**src/rtl/cus19_fetch_stage.sv**
```systemverilog
// Custom19 instruction fetch stage: owns the PC, reads a 1-cycle synchronous instruction memory
// and feeds a registered IF/ID interface, with a one-entry skid buffer to absorb decode stalls.
module cus19_fetch_stage #(
  parameter int unsigned              ADDR_W   = 11,
  parameter logic        [ADDR_W-1:0] RESET_PC = '0
) (
  input  logic              clk,
  input  logic              rst,
  input  logic              stall,
  input  logic              redirect_valid,
  input  logic [ADDR_W-1:0] redirect_addr,
  output logic              imem_rd_en,
  output logic [ADDR_W-1:0] imem_addr,
  input  logic [18:0]       imem_rdata,
  output logic [18:0]       instr_out,
  output logic [ADDR_W-1:0] pc_out,
  output logic              instr_valid
);

  logic [ADDR_W-1:0] pc_q, pc_d;
  logic              req_pend_q, req_pend_d;
  logic [ADDR_W-1:0] req_pc_q, req_pc_d;
  logic              skid_valid_q, skid_valid_d;
  logic [18:0]       skid_instr_q, skid_instr_d;
  logic [ADDR_W-1:0] skid_pc_q, skid_pc_d;
  logic [18:0]       instr_q, instr_d;
  logic [ADDR_W-1:0] pc_out_q, pc_out_d;
  logic              valid_q, valid_d;

  // A redirect always issues, even under stall; otherwise stall suppresses new requests so
  // at most one response can land in the skid buffer.
  always_comb begin
    imem_addr  = redirect_valid ? redirect_addr : pc_q;
    imem_rd_en = !rst && (redirect_valid || !stall);
  end

  always_comb begin
    pc_d         = pc_q;
    req_pend_d   = 1'b0;
    req_pc_d     = req_pc_q;
    skid_valid_d = skid_valid_q;
    skid_instr_d = skid_instr_q;
    skid_pc_d    = skid_pc_q;
    instr_d      = instr_q;
    pc_out_d     = pc_out_q;
    valid_d      = valid_q;

    if (imem_rd_en) begin
      req_pend_d = 1'b1;
      req_pc_d   = imem_addr;
      pc_d       = imem_addr + 1'b1;
    end

    if (redirect_valid) begin
      // In-flight response and any skid entry belong to the wrong path.
      skid_valid_d = 1'b0;
      valid_d      = 1'b0;
    end else if (stall) begin
      if (req_pend_q) begin
        skid_valid_d = 1'b1;
        skid_instr_d = imem_rdata;
        skid_pc_d    = req_pc_q;
      end
    end else if (skid_valid_q) begin
      instr_d      = skid_instr_q;
      pc_out_d     = skid_pc_q;
      valid_d      = 1'b1;
      skid_valid_d = 1'b0;
    end else if (req_pend_q) begin
      instr_d  = imem_rdata;
      pc_out_d = req_pc_q;
      valid_d  = 1'b1;
    end else begin
      valid_d = 1'b0;
    end
  end

  always_ff @(posedge clk) begin
    if (rst) begin
      pc_q         <= RESET_PC;
      req_pend_q   <= 1'b0;
      req_pc_q     <= '0;
      skid_valid_q <= 1'b0;
      skid_instr_q <= '0;
      skid_pc_q    <= '0;
      instr_q      <= '0;
      pc_out_q     <= '0;
      valid_q      <= 1'b0;
    end else begin
      pc_q         <= pc_d;
      req_pend_q   <= req_pend_d;
      req_pc_q     <= req_pc_d;
      skid_valid_q <= skid_valid_d;
      skid_instr_q <= skid_instr_d;
      skid_pc_q    <= skid_pc_d;
      instr_q      <= instr_d;
      pc_out_q     <= pc_out_d;
      valid_q      <= valid_d;
    end
  end

  assign instr_out   = instr_q;
  assign pc_out      = pc_out_q;
  assign instr_valid = valid_q;

endmodule

```
**config.mk**
```make
export PLATFORM = ihp-sg13g2
export DESIGN_NAME = cus19_fetch_stage
export DESIGN_NICKNAME = d
export VERILOG_FILES = /design/src/rtl/cus19_fetch_stage.sv
export SDC_FILE = /design/constraint.sdc
export NUM_CORES = 1
export LEC_CHECK = 0
export ABC_CLOCK_PERIOD_IN_PS = 1500
export BUFFER_PORTS_ARGS = -buffer_cell sg13g2_buf_4
export CORE_ASPECT_RATIO = 0.5
export CORE_MARGIN = 20
export CORE_UTILIZATION = 56
export DETAILED_ROUTE_END_ITERATION = 8
export PLACE_DENSITY = 0.82
export RECOVER_POWER = 100
export SYNTH_ARGS = -nofsm -noshare
export SYNTH_HDL_FRONTEND = slang
export SYNTH_SLANG_ARGS = --single-unit
```
**constraint.sdc**
```tcl
create_clock -name clk -period 1.5 [get_ports clk]
set_clock_uncertainty 0.1 [all_clocks]
set_input_delay 0.3 -clock clk [delete_from_list [all_inputs] [get_ports clk]]
set_output_delay 0.3 -clock clk [all_outputs]
set_load 0.01 [all_outputs]
```
== After elaboration in Yosys (flattened, before gate mapping) ==
Index checks and enable logic that the tools add are counted.

* Reduce and logical (&&, ||, !) cells: 9
* Add/subtract/negate cells: 1
* Mux-type cells: 8
* Bitwise gates (word level): 2

{| class="wikitable"
|+ Operators with widths
! kind !! count
|-
| two-way mux 19 bit || 2
|-
| two-way mux 11 bit || 3
|-
| adder 11 x 1 -> 11 bit, second input constant || 1
|-
| AND reduction 3 bit || 2
|-
| two-way mux 1 bit || 3
|-
| OR reduction 3 bit || 1
|-
| logical NOT 1 bit || 2
|-
| inverter 1 bit || 2
|-
| nonzero test 2 bit || 1
|-
| OR reduction 2 bit || 1
|-
| logical AND 1 bit || 1
|-
| logical OR 1 bit || 1
|}

* Register bits after elaboration: 85
* Bits of input ports: 34
* Output and inout port bits: 43
* Word-level logic and storage cells: 29

== Longest topological paths before layout ==
Gate-level depths: netlist of run 1.

* Depth in word-level cells: 4
* Depth in mapped cells: 8
* Depth with buffers taken out: 5

== Worst setup path after synthesis of run 1 ==
No wires, ideal clock.

* Path kind: input -> register
* From: input redirect_valid
* To: register pc_q[7]
* Path slack: 0.240 ns
* Data arrival time: 1.032 ns
* Library setup time: 0.128 ns
* Stages: 7
* Path buffers: 2
* Data required time: 1.272 ns
* Path through: buf_16 mux2_2 and2_1 buf_8 nand4_1 xor2_1 o21ai_1

* Longest elaborated chain between the ends: 2
* Elaborated cells on any way between the ends: 4
* Those cells by class: add/sub: 1; mux: 1; reduce/logical: 2

{| class="wikitable"
|+ RTL lines
! what !! RTL line !! RTL
|-
| start: declaration || 10 || <nowiki>input logic redirect_valid,</nowiki>
|-
| two-way mux 11 bit || 33 || <nowiki>imem_addr = redirect_valid ? redirect_addr : pc_q;</nowiki>
|-
| net imem_addr[3] || 13 || <nowiki>output logic [ADDR_W-1:0] imem_addr,</nowiki>
|-
| adder 11 x 1 -> 11 bit || 51 || <nowiki>pc_d = imem_addr + 1'b1;</nowiki>
|-
| end signal: assignment || 90 || <nowiki>pc_q <= pc_d;</nowiki>
|-
| end: declaration || 20 || <nowiki>logic [ADDR_W-1:0] pc_q, pc_d;</nowiki>
|}

The timed path passes the listed nets, and every way through them passes these cells.
A chain may end at the register's enable or synchronous reset.

== Worst setup path in the final report of run 1 ==
* From: input redirect_valid
* To: output imem_addr[2]

* Longest elaborated chain between the ends: 1

{| class="wikitable"
|+ RTL lines
! what !! RTL line
|-
| two-way mux 11 bit || 33
|-
| end: declaration || 13
|}

No other way between the ends.

==> results of run 1 <==
-- placed cells by master (no fill, tap or decap), types with 2 or more instances in the layout --
| master | synthesis | final |
|---|---|---|
| buf_4 | 1 | 38 |
| nand3_1 | 2 | 2 |
| nor2_1 | 61 | 61 |
| dfrbpq_1 | 85 | 85 |
| dlygate4sd2_1 | 0 | 17 |
| a21oi_1 | 93 | 93 |
| o21ai_1 | 11 | 11 |
| nand2b_1 | 2 | 2 |
| xor2_1 | 9 | 9 |
| buf_1 | 21 | 71 |
| buf_8 | 2 | 2 |
| nand2_1 | 79 | 79 |
| a22oi_1 | 14 | 14 |
| tiehi | 1 | 85 |
| nand4_1 | 5 | 5 |
| nor2b_1 | 32 | 33 |
| inv_1 | 15 | 27 |
| buf_16 | 1 | 16 |
| and2_1 | 3 | 3 |
| mux2_1 | 7 | 9 |
-- cells by family (layout without fill, tap and decap cells) --
kind of cell / Yosys count / after routing / share of synthesized area
buf+inv: 52 / 172 / 0.05998
compound gates: 118 / 118 / 0.1466
other cells: 1 / 85 / 0.0009714
flops: 85 / 85 / 0.5573
simple gates: 187 / 187 / 0.1953
mux: 9 / 9 / 0.02234
xor+xnor: 9 / 9 / 0.01749
-- layout make-up --
type / count / area (um^2)
multi-input combinational: 323 / 2845
clock buffer: 17 / 749.3
timing repair buffer: 128 / 1352
fill: 530 / 2428
tie: 85 / 616.9
clock inverter: 11 / 59.88
inverter: 16 / 87.09
sequential: 85 / 4164
-- per-layer routing --
| metal | vias up | GRT usage | share of wire |
|---|---|---|---|
| Metal1 | 1891 | - | - |
| Metal2 | 1432 | 0.1932 | 0.55 |
| Metal3 | 32 | 0.1248 | 0.44 |
| Metal4 | 0 | 0 | 0.010 |
| Metal5 | - | 0 | 0 |
-- worst max path at each step --
| stage | from | to | slack, ns |
|---|---|---|---|
| floorplan | redirect_valid | pc_q[7]$_SDFFE_PP0P_ | 0.24 |
| global placement | redirect_valid | pc_q[9]$_SDFFE_PP0P_ | 0.09 |
| detailed placement | redirect_valid | pc_q[7]$_SDFFE_PP0P_ | 0.05 |
| CTS | skid_valid_q$_SDFFE_PP0P_ | instr_out[0]$_SDFFE_PP0P_ | 0.19 |
| global route | redirect_valid | imem_addr[2] | 0.06 |
| finish | redirect_valid | imem_addr[2] | 0.09 |
-- where the power goes --
part | switching (mW) | internal (mW)
clock | 0.722 | 1.62
sequential | 0.0327 | 3.17
combinational | 0.196 | 0.162
total | 0.951 | 4.95
-- flip-flops by register name, summed over array words and instances, names as in the netlist --
| signal | count |
|---|---|
| instr_out | 19 |
| req_pc_q | 11 |
| skid_valid_q | 1 |
| pc_out | 11 |
| pc_q | 11 |
| skid_instr_q | 19 |
| instr_valid | 1 |
| skid_pc_q | 11 |
| req_pend_q | 1 |
-- critical path: stages --
cell,delay [ns]
buf_4,0.09
buf_1,0.14
mux2_1,0.22
dlygate4sd2_1,0.26
==> results_dict.tcl, run 1 <==
set metrics [dict create \
    place_area_mm2 0.009223 \
    synth_top_cell_by_area "dfrbpq_1" \
    fin_util 0.8027 \
    finalInstanceArea_mm2 0.009874 \
    postSynthAreaPerCell_um2 16.21 \
    cap_violations 0 \
    period_share 0.9414 \
    final_antenna_net_count 0 \
    period_minus_slack_ns 1.412 \
    vias_per_cell 5.045 \
    drv_fanout 1 \
    remaining_drc_errors 0 \
    gp_routability_congestion 0.5135 \
    gr-total-overflow 0 \
    rsz0062_at_grt "false" \
    worstPathMaxFanout 8 \
    start_util 0.6074 \
    drt_iter0_drc 153 \
    cp.required_ns 1.10 \
    fp.dieArea_mm2 0.02474 \
    clockRootBuffer "buf_8" \
    critical_path_class "input pin to output pin" \
    nNetsFinal 690 \
    worstHoldStart "imem_rdata[13]" \
    rrSetupSlack_ns 0.20 \
    clock_latency_ns 0.30 \
    ff2ff_path_depth 8 \
    core_mm2 0.01230 \
    tns_ns 0 \
    dp_cells 637 \
    hold_class "input pin to register" \
    grt_pass1_wl_um 21560 \
    track_usage 0.07707 \
    antennaDiodeCount 0 \
    post-cts-setup-buffers 0 \
    rows 20 \
    port_buffers 76 \
    dr_wl_metal3_um 6051 \
    hold_depth 3 \
    ys_top_cells_by_area "dfrbpq_1, a21oi_1, nand2_1, nor2_1, nor2b_1" \
    synth-seq-cells 85 \
    startpoint_type "input pin" \
    synthTopCellsByCount "a21oi_1, dfrbpq_1, nand2_1" \
    reg2reg_from "skid_valid_q$_SDFFE_PP0P_" \
    cts_buffer_depth 2 \
    io_pins 77 \
    cts_tree "done" \
    power.leakage_nw 211.0 \
    drv_slew 0 \
    ys_types 25 \
    power.total_mw 5.900 \
    synth_ff_type "dfrbpq_1" \
    cts.sinks 85 \
    synthCells 461 \
    synth_warnings 1 \
    yosys.area.top_type_share 0.5573 \
    hold_violations 0 \
    failed_checks "fanout limit" \
    grt_antenna_before_repair 0 \
    place_ws_ns 0.04764 \
    synthToLayoutAreaGrowth_pct 32.15 \
    final_cells 665 \
    wl_metal4_um 141 \
    setup_viol 0 \
    ir_drop_uv 6951 \
    hold_buffers 0 \
    grt_max_degree 17 \
    p_per_area_mw_per_mm2 597.5 \
    htree_levels 4 \
    cts_buffers 17 \
    worst_slew_pin_slew_ns 0.3187 \
    outcome "finished with violations" \
    die_h_um 121.7 \
    min_to "skid_instr_q[13]$_SDFFE_PP0P_" \
    fin_hold_ws_ns 0.07461 \
    yosysSeqAreaShare 0.5573 \
    dp.final_hpwl_um 10800 \
    taps 0 \
    slew_headroom 0.8729 \
    die_w_um 203.4 \
    yosysMostFrequentCell "a21oi_1" \
    max_clock_freq_mhz 708.2 \
    r2r-end "instr_out[0]$_SDFFE_PP0P_" \
    vias 3355 \
    critPathCaptureType "output pin" \
    wirelength_metal2_um 7516 \
    firstDrtPassIters 4 \
    route.detailed.wl_per_inst_um 20.62 \
    clk_pin_slew_worst_paths_ns 0.03 \
    cts_resized 0 \
    drive_gt1_frac 0.08421 \
    grt_pass1_vias 3460 \
    layout_setup_ws_ns 0.08797 \
    wl_um 13710 \
    syn-cell-area_mm2 0.007472 \
    worstPathArrival_ns 1.01 \
]
(Power assumes the default switching activity.)
==> inputs of run 2 (changes only) <==
Settings changed: PLACE_DENSITY 0.82 to 0.87.
==> results_dict.tcl, run 2 (same netlist as run 1, synthesis figures left out) <==
set metrics [dict create \
    outcome "finished with violations" \
    failed_checks "fanout limit" \
    p_per_area_mw_per_mm2 597.3 \
    cts_buffers 17 \
    cts_buffer_depth 2 \
    track_usage 0.08193 \
    cp_cell_sequence "buf_4, buf_1, mux2_1, dlygate4sd2_1" \
    taps 0 \
    firstDrtPassIters 4 \
    power.total_mw 5.911 \
    tns_ns 0 \
    route.detailed.wl_per_inst_um 21.68 \
    cts_resized 0 \
    remaining_drc_errors 0 \
    crit_slowest_cell "dlygate4sd2_1" \
    vias 3473 \
    synthToLayoutAreaGrowth_pct 32.44 \
    finalInstanceArea_mm2 0.009896 \
    regArea_mm2 0.004164 \
    htree_levels 4 \
    nNetsFinal 689 \
    final_common_cell "a21oi_1" \
    grt_antenna_before_repair 0 \
    rows 20 \
    core_mm2 0.01230 \
    grt_max_degree 17 \
    worstPathMaxFanout 8 \
    drive_gt1_frac 0.07982 \
    multi_input_area_mm2 0.002845 \
    worst_slew_pin_slew_ns 0.3147 \
    dp.final_hpwl_um 11020 \
    vias_per_cell 5.230 \
    fillers 502 \
    max_clock_freq_mhz 708.6 \
    wl_um 14400 \
    period_minus_slack_ns 1.411 \
    gr-total-overflow 0 \
    grt_pass1_vias 3615 \
    io_pins 77 \
    port_buffers 76 \
    die_h_um 121.7 \
    clockRootBuffer "buf_8" \
    period_share 0.9409 \
    final_antenna_net_count 0 \
    cp_num_buf_inv 3 \
    cap_violations 0 \
    rsz0062_at_grt "false" \
    setup_viol 0 \
    critPathCaptureType "output pin" \
    die_w_um 203.4 \
    startpoint_type "input pin" \
    hold_class "input pin to register" \
    critical_path_class "input pin to output pin" \
    hold_violations 0 \
    post-cts-setup-buffers 0 \
    final_cell_mix "a21oi_1, dfrbpq_1, tiehi" \
    clk_pin_slew_worst_paths_ns 0.03 \
    clock_latency_ns 0.30 \
    rrSetupSlack_ns 0.14 \
    cts_tree "done" \
    fp.dieArea_mm2 0.02474 \
    ir_drop_uv 11020 \
    drv_fanout 1 \
    drt_iter0_drc 181 \
    critPathTopFamily "buffers and inverters" \
    drv_slew 0 \
    hold_buffers 0 \
    critPathMaxStageDelay_ns 0.25 \
    slew_headroom 0.8745 \
    cts.sinks 85 \
    power.leakage_nw 212.9 \
    antennaDiodeCount 0 \
    place_area_mm2 0.009208 \
    grt_pass1_wl_um 22950 \
    worstPathArrival_ns 1.01 \
    cp.required_ns 1.10 \
    start_util 0.6074 \
    gp_routability_congestion 0.5130 \
]
run 2: where the power goes:
group / internal (mW) / total, mW / switching [mW]
combinational: 0.161 / 0.360 / 0.198
sequential: 3.17 / 3.20 / 0.0340
clock: 1.62 / 2.35 / 0.730
total: 4.95 / 5.91 / 0.962
run 2: worst register-to-register path: cells and delay by family (launching register included):
kind	cells	stage delay, ns
AOI/OAI and AO/OA	1	0.07
and+or+nand+nor	4	0.45
buffers and inverters	2	0.40
DFF	1	0.23
run 2: per-layer routing:
metal | track usage | vias up | wire (um)
Metal1 | - | 1894 | -
Metal2 | 0.2129 | 1528 | 7736
Metal3 | 0.1271 | 49 | 6396
Metal4 | 0 | 2 | 259
Metal5 | 0 | - | 4
run 2: final cells by class:
type,count,share of cell area
tie,85,0.06234
clock buffer,17,0.07572
clock inverter,11,0.006051
multi-input combinational,323,0.2875
timing repair buffer,127,0.1388
inverter,16,0.008801
sequential,85,0.4208
run 2: path summary, 6_finish.rpt:
path / end / cells past startpoint / from
worst max-delay path: imem_addr[1] / 4 / redirect_valid
worst min-delay path: skid_instr_q[12]$_SDFFE_PP0P_ / 3 / imem_rdata[12]
worst max register to register: pc_out[9]$_SDFFE_PP0P_ / 7 / skid_valid_q$_SDFFE_PP0P_
worst min register to register: instr_valid$_SDFFE_PP0N_ / 2 / instr_valid$_SDFFE_PP0N_
run 2: stage by stage:
stage / util / std cells / hold slack (ns) / setup slack [ns]
after global placement: 0.7485 / 636 / 0.1739 / 0.07655
after detailed placement: 0.7485 / 636 / 0.1822 / 0.03678
after CTS: 0.8143 / 664 / 0.04993 / 0.1291
final: 0.8044 / 664 / 0.07621 / 0.08872
after floorplan: - / 545 / 0.1621 / 0.2402
after global routing: 0.8044 / 664 / 0.05510 / 0.02193
